--- src/rtl/clock_divider_pkg.sv ---
// Shared constants and the load-FSM state type for the clock divider.
package clock_divider_pkg;

  localparam int DEFAULT_CHANNELS = 4;
  localparam int DEFAULT_WIDTH    = 8;

  typedef enum logic {
    IDLE    = 1'b0,
    PENDING = 1'b1
  } load_state_t;

endpackage

--- src/rtl/clock_divider_channel.sv ---
// One divider channel: counts 0..D, toggles out and pulses tick on terminal count.
module clock_divider_channel
  import clock_divider_pkg::*;
#(
  parameter int WIDTH = DEFAULT_WIDTH
) (
  input  logic             clock,
  input  logic             reset_n,
  input  logic             i_enable,
  input  logic             i_apply,
  input  logic [WIDTH-1:0] i_load_div,
  output logic             o_out,
  output logic             o_tick,
  output logic             o_tc
);

  logic [WIDTH-1:0] r_div;
  logic [WIDTH-1:0] r_cnt;
  logic             r_out;
  logic             r_tick;
  logic             w_tc;

  assign w_tc   = i_enable && (r_cnt == r_div);
  assign o_tc   = w_tc;
  assign o_out  = r_out;
  assign o_tick = r_tick;

  // i_apply only arrives on a terminal count or while disabled, so it never
  // cuts a running half-period short.
  always_ff @(posedge clock or negedge reset_n) begin
    if (!reset_n) begin
      r_div  <= '0;
      r_cnt  <= '0;
      r_out  <= 1'b0;
      r_tick <= 1'b0;
    end else begin
      r_tick <= w_tc;
      if (w_tc) begin
        r_cnt <= '0;
        r_out <= ~r_out;
      end else if (i_enable) begin
        r_cnt <= r_cnt + WIDTH'(1);
      end
      if (i_apply) begin
        r_div <= i_load_div;
        r_cnt <= '0;
      end
    end
  end

endmodule

--- src/rtl/clock_divider.sv ---
// Multi-channel clock divider with a single-entry divisor load port.
module clock_divider
  import clock_divider_pkg::*;
#(
  parameter int CHANNELS = DEFAULT_CHANNELS,
  parameter int WIDTH    = DEFAULT_WIDTH,
  localparam int CH_W    = (CHANNELS > 1) ? $clog2(CHANNELS) : 1
) (
  input  logic                clock,
  input  logic                reset_n,
  input  logic [CHANNELS-1:0] enable,
  input  logic                load_valid,
  output logic                load_ready,
  input  logic [CH_W-1:0]     load_channel,
  input  logic [WIDTH-1:0]    load_div,
  output logic [CHANNELS-1:0] out,
  output logic [CHANNELS-1:0] tick,
  output logic                o_dbg_state
);

  load_state_t         r_state;
  load_state_t         w_next;
  logic [CH_W-1:0]     r_pend_ch;
  logic [WIDTH-1:0]    r_pend_div;
  logic                w_in_range;
  logic                w_accept;
  logic [CHANNELS-1:0] w_apply;
  logic [CHANNELS-1:0] w_tc;

  // Handshake: a load transfers on a rising edge where load_valid && load_ready;
  // load_valid may be held or dropped freely, ready depends only on FSM state.
  assign load_ready  = (r_state == IDLE);
  assign o_dbg_state = r_state;
  assign w_in_range  = (int'(load_channel) < CHANNELS);
  assign w_accept    = load_valid && load_ready && w_in_range;

  always_comb begin
    w_next = r_state;
    case (r_state)
      IDLE:    if (w_accept) w_next = PENDING;
      PENDING: if (|w_apply) w_next = IDLE;
      default: w_next = IDLE;
    endcase
  end

  always_ff @(posedge clock or negedge reset_n) begin
    if (!reset_n) begin
      r_state    <= IDLE;
      r_pend_ch  <= '0;
      r_pend_div <= '0;
    end else begin
      r_state <= w_next;
      if (w_accept) begin
        r_pend_ch  <= load_channel;
        r_pend_div <= load_div;
      end
    end
  end

  for (genvar i = 0; i < CHANNELS; i++) begin : g_ch
    // A stalled target takes the new divisor at once; a running one waits for its terminal count.
    assign w_apply[i] = (r_state == PENDING) && (r_pend_ch == CH_W'(i)) &&
                        (w_tc[i] || !enable[i]);

    clock_divider_channel #(
      .WIDTH (WIDTH)
    ) u_ch (
      .clock      (clock),
      .reset_n    (reset_n),
      .i_enable   (enable[i]),
      .i_apply    (w_apply[i]),
      .i_load_div (r_pend_div),
      .o_out      (out[i]),
      .o_tick     (tick[i]),
      .o_tc       (w_tc[i])
    );
  end

endmodule
--- config.mk ---
export PLATFORM = asap7
export DESIGN_NAME = clock_divider
export DESIGN_NICKNAME = d
export VERILOG_FILES = /design/src/rtl/clock_divider_pkg.sv /design/src/rtl/clock_divider_channel.sv /design/src/rtl/clock_divider.sv
export SDC_FILE = /design/constraint.sdc
export NUM_CORES = 1
export LEC_CHECK = 0
export BUFFER_PORTS_ARGS = -buffer_cell BUFx2_ASAP7_75t_R
export CORE_UTILIZATION = 65
export CORNER = BC
export DETAILED_ROUTE_END_ITERATION = 12
export PLACE_DENSITY = 0.86
export SLEW_MARGIN = 10
export SYNTH_ARGS = -nofsm -noshare
export SYNTH_HDL_FRONTEND = slang
export SYNTH_SLANG_ARGS = --single-unit
--- constraint.sdc ---
# times in ps, capacitances in fF
create_clock -name clock -period 610 [get_ports clock]
set_input_delay 0 -clock clock [delete_from_list [all_inputs] [get_ports clock]]
set_output_delay 0 -clock clock [all_outputs]
set_load 0.5 [all_outputs]
; Word-level counts from Yosys, hierarchy flattened
; Index checks and enable logic that the tools add are counted.
[op_classes]
addsub = 4
eq_ne = 7
mux = 15
bitwise_logic = 5
reduce_logical = 27
[op_table]
columns = cell, count
row1 = $mux 8, 12
row2 = $add 8x1->8 const B, 4
row3 = $eq 8x8->1, 4
row4 = $logic_and 1x1->1, 13
row5 = $reduce_bool 3->1, 4
row6 = $not 1->1, 5
row7 = $eq 2x2->1 const B, 2
row8 = $logic_not 1->1, 4
row9 = $logic_or 1x1->1, 4
row10 = $reduce_or 4->1, 1
row11 = $eq 2x1->1 const B, 1
row12 = $logic_not 2->1, 1
row13 = $mux 1, 2
row14 = $pmux 1 s2, 1
[word_totals]
reg_bits = 83
inputBits = 17
out_inout_bits = 10
wordCells = 77

; Depth between registers and ports, before layout
; Gate-level depths: netlist of the first run.
[depth]
ltp_word = 7
mapped_depth = 8
ltp_nobuf = 6

; Cells and area by module
; Synthesis of the first run repeated with hierarchy kept, for this count alone.
[hier_totals]
cells_unflattened = 382
hier_area_um2 = 59.997
[by_module_without_submodules]
columns = module, n_inst, cells_per_inst, area_per_inst_um2, seq_area_each_um2
row1 = clock_divider_channel, 4, 80, 12.947, 6.823
row2 = clock_divider, 1, 62, 8.209, 4.170

; Least setup slack after synthesis of the first run
; OpenSTA, ideal clock, no wires.
[synth_timing]
path_kind = reg2reg
start = register r_state (netlist: o_dbg_state)
end = register g_ch[3].u_ch.r_cnt[7]
setup_time_ps = 14.6
t_arrival_ps = 218.8
t_required_ps = 595.4
path_slack_ps = 376.7
stages_incl_launch_ff = 7
path_buffers = 0
cell_sequence = DFFASRHQNx1 OR3x1 AO21x2 OR4x1 OR4x1 XOR2x2 AND2x4
[synth_between]
elab_chain_len = 3
word_cells_on_any_way = 4
cone_classes = 1 x mux / 3 x reduce/logical
[synth_rtl]
columns = element, line_no
row1 = from (decl), clock_divider.sv:21  ; load_state_t r_state;
row2 = from (signal assigned), clock_divider.sv:52  ; r_state <= w_next;
row3 = $logic_and 1x1->1 (*) (2 in series), clock_divider.sv:62  ; assign w_apply[i] = (r_state == PENDING) && (r_pend_ch == CH_W'(i)) &&
row4 = $reduce_bool 3->1 (no line) / $mux 8 (equally long branches), n/a
row5 = to (signal assigned), clock_divider_channel.sv:42  ; r_cnt <= r_cnt + WIDTH'(1);
row6 = to (decl), clock_divider_channel.sv:18  ; logic [WIDTH-1:0] r_cnt;
; Mark *: on every way between the ends. The rest lies on a longest branch, timed or not.
; A chain may end at the register's enable or synchronous reset.

; Final worst setup path of the first run
[layout_timing]
start = register r_pend_ch[1]
end = register g_ch[1].u_ch.r_cnt[6]
[layout_between]
elab_chain_len = 4
word_cells_on_any_way = 5
cone_classes = 1 x eq/ne / 1 x mux / 3 x reduce/logical
[layout_rtl]
columns = element, line_no
row1 = from (decl), clock_divider.sv:23  ; logic [CH_W-1:0] r_pend_ch;
row2 = from (signal assigned), clock_divider.sv:54  ; r_pend_ch <= load_channel;
row3 = $eq 2x1->1 (*), clock_divider.sv:62
row4 = $logic_and 1x1->1 (*) (2 in series), clock_divider.sv:62
row5 = $reduce_bool 3->1 (no line) / $mux 8 (equally long branches), n/a
row6 = to (signal assigned), clock_divider_channel.sv:42
row7 = to (decl), clock_divider_channel.sv:18
; Marks and branches as above.

==> flow_summary.yaml, run 1 <==
die:
  core_area_um2: 90.8
  die_w_um: 11.6
  die-height_um: 11.6
  start_util: 0.666
  dieArea_um2: 136
  ios: 27
  num_rows: 35
clock_network:
  cts_setup_buffers: 0
  cts_buffers: 9
  clock_path_buffers: 2
  clk_pin_slew_ps: 28
  cts_root_buffer: "BUFx2"
  ctsResizeCount: 0
  cts_max_level: 3
  worstSkewPairLatency_ps: 49
  cts_tree: "done"
  cts_sinks: 83
sta:
  finalSetupViolations: 0
  post-route-period-util: 0.417
  rsz0062_at_grt: "no"
  slew_headroom: 0.590
  worst_slack_ps: 356
  fin_tns_setup_ps: 0
  timing.fmax_ghz: 3.93
  final_hold_viol_count: 0
  slew_violations: 0
  worst_slew_pin_slew_ps: 131
  clock_skew_ps: 4.81
  fin_crit_ps: 254
logic_synthesis:
  ys_types: 32
  synth.avg_cell_area_um2: 0.163
  ys_seq_elements: 83
  seq_area_frac_synth: 0.520
  yosysTopAreaCell: "DFFASRHQNx1"
  synth_top_area_frac: 0.520
  postSynthCellCount: 371
  ys_top_cells_by_area: "DFFASRHQNx1, XNOR2x2, AOI21x1, AND3x1, NAND2x1"
  ys_warn_count: 1
  async_flop_share: 1.00
  syn-cell-area_um2: 60.5
  synth-main-ff-cell: "DFFASRHQNx1"
global_route:
  grt_pass1_wl_um: 1780
  grt_pass1_vias: 3789
  grt.overflow.total: 0
  grt_max_degree: 54
  grt_usage: 0.102
worst_setup_path:
  cp.arrival_ps: 289
  path_cells: "INVx1 > OR3x1 > AO211x2 > OR5x1 > XOR2x2 > AND2x2"
  slowest_delay_ps: 62
  r2r_slack_ps: 356
  worst_path_max_delay_cell: "DFFASRHQNx1"
  critical_path.endpoint_type: "flip-flop"
  rr_startpoint: "r_pend_ch[1]$_DFFE_PN0P_"
  crit_path_start_kind: "flip-flop"
  worstPathMaxFanout: 12
  r2r_cells: 6
  r2r_end: "g_ch[1].u_ch.r_cnt[6]$_DFFE_PN0P_"
  critPathRequiredTime_ps: 645
  critPathKind: "flip-flop to flip-flop"
hold_path:
  worstHoldStart: "enable[0]"
  min_to: "g_ch[0].u_ch.o_tick$_DFF_PN0_"
  worstHoldPathCells: 5
  hold_path_class: "primary input to flip-flop"
final_layout:
  fillers: 380
  final_layout_size_suffix_gt1_frac: 0.353
  syn_to_final_growth_pct: 20.1
  antenna-diode-count: 0
  fin_nets: 551
  final_util: 0.799
placement:
  gp_congestion: 0.546
  portBuffers: 26
  dp_hpwl_um: 704
  pre_cts_slack_ps: 361
routing:
  drtIter0Drc: 125
  ant_nets: 0
  num_vias: 3873
  post_drt_wl_per_cell_um: 1.73
  m4_wirelength_um: 86
  wl_m2_um: 364
  wl_um: 1050
  firstDrtPassIters: 4
  via_per_inst: 6.36
  wl_m3_um: 571
  drc: 0
power_and_ir_drop:
  cellPowerDensity_nw_per_um2: 11700
  p_leak_nw: 34.3
  peakVddDrop_uv: 3410
  p_total_mw: 0.850
outcome:
  status: "finished, final reports clean"
job:
  cap_violations: 0
area by class of cell:
class                   count  area [um^2]  share of cell area
clock buffers              13         1.21              0.0167
clock inverters             3        0.248             0.00341
inverters                  25         1.09              0.0151
multi-input cells         242         26.3               0.363
flip-flops and latches     83         31.5               0.433
well taps                  70         2.04              0.0281
tie cells                  83         3.63              0.0500
repair buffers             90         6.58              0.0906
power by group:
group          switching [mW]  internal, mW  leakage (nW)
Combinational           0.138         0.200          23.7
Sequential              0.101         0.295          9.57
Clock                  0.0703        0.0454          1.04
Total                   0.309         0.541          34.3
critical path: cells and delay by family, from the launching register on:
| family | cells | cell delay [ps] |
|---|---|---|
| AOI/OAI and AO/OA | 1 | 28 |
| xor gates and xnor gates | 1 | 29 |
| buffers and inverters | 1 | 16 |
| DFF | 1 | 62 |
| and+or+nand+nor | 3 | 105 |
kinds of logic after synthesis:
family | synth area share
and+or+nand+nor | 0.190
DFF | 0.520
AOI/OAI and AO/OA | 0.148
buffers and inverters | 0.0434
xor gates and xnor gates | 0.0981
other | 0.000723
synth_stat cells, drive strengths merged (9+ instances only):
library cell  number
AOI21             33
AND2              22
NAND2             22
INV               25
AO21              15
NOR2              16
AND3              33
XNOR2             28
BUF               20
OR3               11
XOR2               9
DFFASRHQN         83
OA21              15
placed cells by master, fill, tap and decap left out, types with 3 or more instances in the layout:
master | netlist | final
NAND2x1 | 22 | 22
TIEHIx1 | 1 | 83
XOR2x2 | 9 | 9
OR2x2 | 6 | 6
AO21x1 | 14 | 14
OR5x1 | 3 | 3
DFFASRHQNx1 | 83 | 83
AND2x2 | 21 | 21
OA21x2 | 15 | 15
NOR2x1 | 16 | 16
AND4x1 | 6 | 6
INVx1 | 25 | 25
BUFx2 | 17 | 100
XNOR2x2 | 28 | 28
OR4x1 | 5 | 5
AOI21x1 | 33 | 33
OR3x1 | 11 | 11
AND3x1 | 33 | 33
OAI22x1 | 3 | 3
OAI21x1 | 6 | 6
repair_timing:
| item | CTS | global route |
|---|---|---|
| hold endpoints to repair | 89 | 1 |
| setup endpoints to repair | 0 | 0 |
| hold buffers | 62 | 1 |
registers in the layout, indices dropped and copies added, names as in the netlist:
register	count
g_ch.u_ch.o_out	4
r_pend_div	8
g_ch.u_ch.r_div	32
g_ch.u_ch.r_cnt	32
o_dbg_state	1
g_ch.u_ch.o_tick	4
r_pend_ch	2
per-layer routing:
metal	global-route usage	vias to the layer above	part of all wire
M1	-	1481	-
M2	0.225	2133	0.35
M3	0.218	232	0.54
M4	0.0234	27	0.082
M5	0.0361	0	0.030
M6	0	0	0
M7	0	-	0
stage by stage:
step / std cells / hold WS [ps] / cell area [um^2]
final: 609 / 2.60 / 72.6
after global routing: 609 / 2.20 / 72.6
after CTS: 608 / 0.388 / 72.5
after detailed placement: 530 / 15.1 / 66.6
after global placement: 530 / 14.7 / 66.6
after floorplan: 453 / -16.9 / 64.1
worst max path at each step:
stage                                   endpoint  depth (start not counted)                      from
6_report       g_ch[1].u_ch.r_cnt[6]$_DFFE_PN0P_                          6  r_pend_ch[1]$_DFFE_PN0P_
5_1_grt        g_ch[3].u_ch.r_cnt[7]$_DFFE_PN0P_                          6  r_pend_ch[0]$_DFFE_PN0P_
4_1_cts        g_ch[3].u_ch.r_cnt[7]$_DFFE_PN0P_                          6  r_pend_ch[0]$_DFFE_PN0P_
3_5_place_dp   g_ch[3].u_ch.r_cnt[7]$_DFFE_PN0P_                          6  r_pend_ch[0]$_DFFE_PN0P_
3_3_place_gp   g_ch[3].u_ch.r_cnt[7]$_DFFE_PN0P_                          6  r_pend_ch[0]$_DFFE_PN0P_
2_1_floorplan  g_ch[3].u_ch.r_cnt[7]$_DFFE_PN0P_                          6     o_dbg_state$_DFF_PN0_
Power figures use the tool's default switching activity.
==> run 2, diff against run 1 <==
Settings changed: CORE_UTILIZATION 65 to 55, PLACE_DENSITY 0.86 to 0.78.
Clock period 610 ps to 220 ps, I/O delays scaled along.
==> flow_summary.yaml, run 2 (synthesis gave the netlist of run 1 again) <==
outcome:
  status: "finished, final reports clean"
worst_setup_path:
  critPathRequiredTime_ps: 255
  critical_path.endpoint_type: "flip-flop"
  crit_path_start: "r_pend_ch[1]$_DFFE_PN0P_"
  r2r_slack_ps: 2
  r2r_end: "g_ch[3].u_ch.r_cnt[7]$_DFFE_PN0P_"
  r2r_cells: 6
  crit_path_end: "g_ch[3].u_ch.r_cnt[7]$_DFFE_PN0P_"
  critPathKind: "flip-flop to flip-flop"
  crit_path_start_kind: "flip-flop"
  worstPathMaxFanout: 4
  rr_startpoint: "r_pend_ch[1]$_DFFE_PN0P_"
  cp.arrival_ps: 253
routing:
  ant_nets: 0
  via_per_inst: 6.29
  num_vias: 4033
  post_drt_wl_per_cell_um: 1.70
  drc: 0
  firstDrtPassIters: 4
  drtIter0Drc: 68
  wl_um: 1090
placement:
  dp.cells: 556
  placed_area_um2: 68.6
  dp_hpwl_um: 758
  gp_congestion: 0.534
  portBuffers: 26
final_layout:
  final_common_cell: "BUFx2"
  fin_nets: 577
  final_layout_size_suffix_gt1_frac: 0.384
  antenna-diode-count: 0
  syn_to_final_growth_pct: 24.4
  mostFrequentLayoutCells: "BUFx2, DFFASRHQNx1, TIEHIx1, AND3x1, AOI21x1"
  postLayoutCellArea_um2: 75.2
  reg_top3: "g_ch.u_ch.r_cnt x32, g_ch.u_ch.r_div x32, r_pend_div x8"
  stdcell_count: 641
die:
  start_util: 0.566
  dieArea_um2: 156
  die_w_um: 12.5
  die-height_um: 12.5
  num_rows: 38
  core_area_um2: 107
  ios: 27
power_and_ir_drop:
  p_clk_frac: 0.136
  swShare: 0.354
  cellPowerDensity_nw_per_um2: 32400
  p_leak_nw: 37.1
  peakVddDrop_uv: 12300
  comb_power_share: 0.424
  p_int_mw: 1.57
  p_seq_frac: 0.440
  p_total_mw: 2.44
  p_sw_mw: 0.863
sta:
  slew_violations: 0
  timing.fmax_ghz: 4.58
  rsz0062_at_grt: "yes"
  finalSetupViolations: 0
  slew_headroom: 0.689
  clock_skew_ps: 4.78
  final_hold_viol_count: 0
  fin_crit_ps: 218
  post-route-period-util: 0.993
  worst_slew_pin_slew_ps: 99.6
  hold_slack_ps: 9.01
clock_network:
  cts_max_level: 3
  cts_root_buffer: "BUFx2"
  cts_tree: "done"
  clock_path_buffers: 2
  cts_sinks: 83
  worstSkewPairLatency_ps: 49
  clk_pin_slew_ps: 29
  cts_buffers: 9
global_route:
  grt_usage: 0.0920
  grt_max_degree: 32
  grt_pass1_vias: 3915
  grt.overflow.total: 0
  grt_pass1_wl_um: 1800
hold_path:
  worstHoldPathCells: 6
  hold_path_class: "primary input to flip-flop"
job:
  cap_violations: 0
run 2: cell types whose count changed in the layout (fill, tap and decap cells not counted), sizes merged:
cell | previous run | this run
BUF | 103 | 129
run 2: critical path: stages, from the launching register on:
cell and delay, ps:
DFFASRHQNx1 55, OR3x2 33, AO21x2 21, OR4x1 25, OR4x1 30, XOR2x2 26
AND2x4 13
run 2: final cells by class:
class	count	area, um^2
clock inverter	3	0.233
clock buffer	13	1.31
fill	482	31.7
multi-input combinational	242	26.4
inverter	25	1.09
sequential	83	31.5
tie	83	3.63
tap	76	2.22
timing repair buffer	116	8.94
run 2: routing by layer:
layer | track usage | up-vias | wire length, um
M1 | - | 1533 | -
M2 | 0.193 | 2269 | 381
M3 | 0.202 | 204 | 591
M4 | 0.0314 | 27 | 91
M5 | 0.0227 | 0 | 25
M6 | 0 | 0 | 0
M7 | 0 | - | 0
run 2: repair_timing:
| item | in CTS | in global routing |
|---|---|---|
| pin swaps | 0 | 3 |
| setup endpoints to repair | 1 | 4 |
| gates resized for setup | 0 | 1 |
| setup buffers | 1 | 3 |
| endpoints found under the hold margin | 84 | 1 |
| hold buffers | 64 | 1 |
run 2: per-stage QoR:
stage / utilization / setup slack, ps / setup TNS (ps)
final: 0.704 / 1.51 / 0
after CTS: 0.700 / 1.74 / 0
after global placement: 0.642 / 8.65 / 0
after floorplan: - / -10.1 / -10.1
after global routing: 0.704 / -2.86 / -5.57
after detailed placement: 0.642 / 6.13 / 0
run 2: worst min path at each step:
stage	start	endpoint	slack [ps]
finish	load_channel[1]	r_pend_ch[1]$_DFFE_PN0P_	9
global placement	load_div[2]	r_pend_div[2]$_DFFE_PN0P_	15
global route	load_div[5]	r_pend_div[5]$_DFFE_PN0P_	6
CTS	enable[0]	g_ch[0].u_ch.o_tick$_DFF_PN0_	0.6
detailed placement	load_div[6]	r_pend_div[6]$_DFFE_PN0P_	15
floorplan	reset_n	g_ch[0].u_ch.o_out$_DFFE_PN0P_	-17
run 2: power by group through the flow:
stage | combinational [mW] | sequential [mW] | clock (mW)
after floorplan | 0.839 | 1.04 | 0
after global placement | 0.933 | 1.09 | 0
after detailed placement | 0.947 | 1.09 | 0
after CTS | 1.02 | 1.07 | 0.334
after global routing | 1.08 | 1.09 | 0.350
final | 1.03 | 1.07 | 0.331
==> run 3, diff against run 2 <==
Settings changed: ABC_AREA from default to 1.
==> flow_summary.yaml, run 3 <==
outcome:
  status: "finished, final reports clean"
global_route:
  grt_pass1_vias: 3995
  grt.overflow.total: 0
  grt_max_degree: 66
  grt_usage: 0.0863
  grt_pass1_wl_um: 1860
hold_path:
  worstHoldPathCells: 4
  min_to: "r_pend_ch[1]$_DFFE_PN0P_"
  worstHoldStart: "load_valid"
  hold_path_class: "primary input to flip-flop"
worst_setup_path:
  cp.arrival_ps: 239
  r2r_slack_ps: 15
  worstPathMaxFanout: 17
  critPathKind: "flip-flop to flip-flop"
  rr_startpoint: "g_ch[3].u_ch.r_cnt[6]$_DFFE_PN0P_"
  r2r_end: "g_ch[3].u_ch.r_div[4]$_DFFE_PN0P_"
  critPathRequiredTime_ps: 254
  critical_path.endpoint_type: "flip-flop"
  crit_path_start_kind: "flip-flop"
  r2r_cells: 6
final_layout:
  final_util: 0.684
  reg_top3: "g_ch.u_ch.r_cnt x32, g_ch.u_ch.r_div x32, r_pend_div x8"
  final_layout_size_suffix_gt1_frac: 0.347
  antenna-diode-count: 0
  postLayoutCellArea_um2: 77.8
  syn_to_final_growth_pct: 20.5
  multi_input_area_um2: 29.4
  fillers: 534
  final_common_cell: "BUFx2"
  fin_nets: 614
  seq_area_um2: 31.5
  mostFrequentLayoutCells: "BUFx2, DFFASRHQNx1, TIEHIx1, INVx1, NAND2x1"
sta:
  slew_headroom: 0.572
  worst_slew_pin_slew_ps: 137
  rsz0062_at_grt: "no"
  fin_crit_ps: 205
  finalSetupViolations: 0
  final_hold_viol_count: 0
  slew_violations: 0
  clock_skew_ps: 3.48
  timing.fmax_ghz: 4.88
  fin_tns_setup_ps: 0
  post-route-period-util: 0.931
logic_synthesis:
  yosys-top-cells-count: "DFFASRHQNx1, INVx1, NAND2x1, XOR2x2, NOR2x1"
  ys_warn_count: 1
  ys_top_cells_by_area: "DFFASRHQNx1, XOR2x2, NAND2x1, NOR2x1, OA21x2"
  yosysTopAreaCell: "DFFASRHQNx1"
  synth_most_common_cell: "DFFASRHQNx1"
  seq_area_frac_synth: 0.487
  syn-cell-area_um2: 64.6
  synth-main-ff-cell: "DFFASRHQNx1"
  ys_types: 27
  synth.avg_cell_area_um2: 0.152
  postSynthCellCount: 424
  ys_seq_elements: 83
  async_flop_share: 1.00
  synth_top_area_frac: 0.487
routing:
  firstDrtPassIters: 3
  num_vias: 4107
  drc: 0
  wl_m3_um: 590
  wl_um: 1100
  m4_wirelength_um: 89
  ant_nets: 0
  post_drt_wl_per_cell_um: 1.62
  via_per_inst: 6.04
  wl_m2_um: 387
  drtIter0Drc: 133
power_and_ir_drop:
  p_total_mw: 2.45
  peakVddDrop_uv: 12400
  cellPowerDensity_nw_per_um2: 31500
  p_leak_nw: 38.0
die:
  dieArea_um2: 165
  core_area_um2: 114
  num_rows: 39
  die_w_um: 12.8
  ios: 27
  start_util: 0.568
  die-height_um: 12.8
placement:
  placed_area_um2: 71.8
  dp_hpwl_um: 760
  gp_congestion: 0.531
  portBuffers: 26
clock_network:
  cts_root_buffer: "BUFx4"
  cts_tree: "done"
  worstSkewPairLatency_ps: 48
  clock_path_buffers: 2
  cts_buffers: 9
  cts_sinks: 83
  clk_pin_slew_ps: 19
  cts_max_level: 3
job:
  cap_violations: 0
run 3: metrics by stage:
step                worst slack (ps)  instances  hold slack, ps
detailed placement              23.2        603            8.46
CTS                             19.0        679           0.383
global placement                26.7        603            8.73
finish                          15.2        680            3.66
global route                    11.6        680            1.69
floorplan                       24.8        506           -16.9
run 3: area by class of cell:
cell class                      instances  share of cell area
Tie cell                               83              0.0466
Tap cell                               78              0.0292
Timing Repair Buffer                   95              0.0912
Inverter                               55              0.0313
Sequential cell                        83               0.404
Multi-Input combinational cell        270               0.377
Clock buffer                           12              0.0159
Clock inverter                          4             0.00393
run 3: kinds of logic (layout without fill, tap and decap cells):
family / after synthesis / after routing / synth area share
simple gates: 141 / 141 / 0.207
compound gates: 82 / 82 / 0.131
other cells: 1 / 83 / 0.000677
buf+inv: 70 / 166 / 0.0575
flops: 83 / 83 / 0.487
xor+xnor: 47 / 47 / 0.117
run 3: repair_timing:
| action | CTS | global route |
|---|---|---|
| setup buffers | 0 | 0 |
| hold buffers | 60 | 1 |
| endpoints found under the hold margin | 74 | 3 |
| gates resized for setup | 0 | 0 |
run 3: worst max path at each step:
| stage | to | slack [ps] | depth (start not counted) | startpoint |
|---|---|---|---|---|
| 2_1_floorplan | g_ch[1].u_ch.r_div[5]$_DFFE_PN0P_ | 25 | 8 | g_ch[1].u_ch.r_cnt[0]$_DFFE_PN0P_ |
| 3_3_place_gp | g_ch[3].u_ch.r_div[6]$_DFFE_PN0P_ | 27 | 6 | g_ch[3].u_ch.r_cnt[6]$_DFFE_PN0P_ |
| 3_5_place_dp | g_ch[3].u_ch.r_div[3]$_DFFE_PN0P_ | 23 | 6 | g_ch[3].u_ch.r_cnt[6]$_DFFE_PN0P_ |
| 4_1_cts | g_ch[3].u_ch.r_div[3]$_DFFE_PN0P_ | 19 | 6 | g_ch[3].u_ch.r_cnt[6]$_DFFE_PN0P_ |
| 5_1_grt | g_ch[3].u_ch.r_div[3]$_DFFE_PN0P_ | 12 | 6 | g_ch[3].u_ch.r_cnt[6]$_DFFE_PN0P_ |
| 6_report | g_ch[3].u_ch.r_div[4]$_DFFE_PN0P_ | 15 | 6 | g_ch[3].u_ch.r_cnt[6]$_DFFE_PN0P_ |
run 3: power breakdown:
group / internal [mW] / switching (mW) / leakage [nW] / total (mW)
clock: 0.140 / 0.199 / 1.14 / 0.338
sequential: 0.769 / 0.177 / 9.30 / 0.946
combinational: 0.637 / 0.534 / 27.6 / 1.17
total: 1.55 / 0.909 / 38.0 / 2.45
run 3: metal layers:
metal	track usage	up-vias
M3	0.187	215
M7	0	-
M6	0	0
M4	0.0206	31
M2	0.189	2259
M5	0.0231	2
M1	-	1600
run 3: critical path: stages (launching register included):
cell and delay, ps:
DFFASRHQNx1 56, XOR2x2 32, NOR2x1 11, NAND2x1 10, OAI21x1 17, NAND2x2 34, OA21x2 25
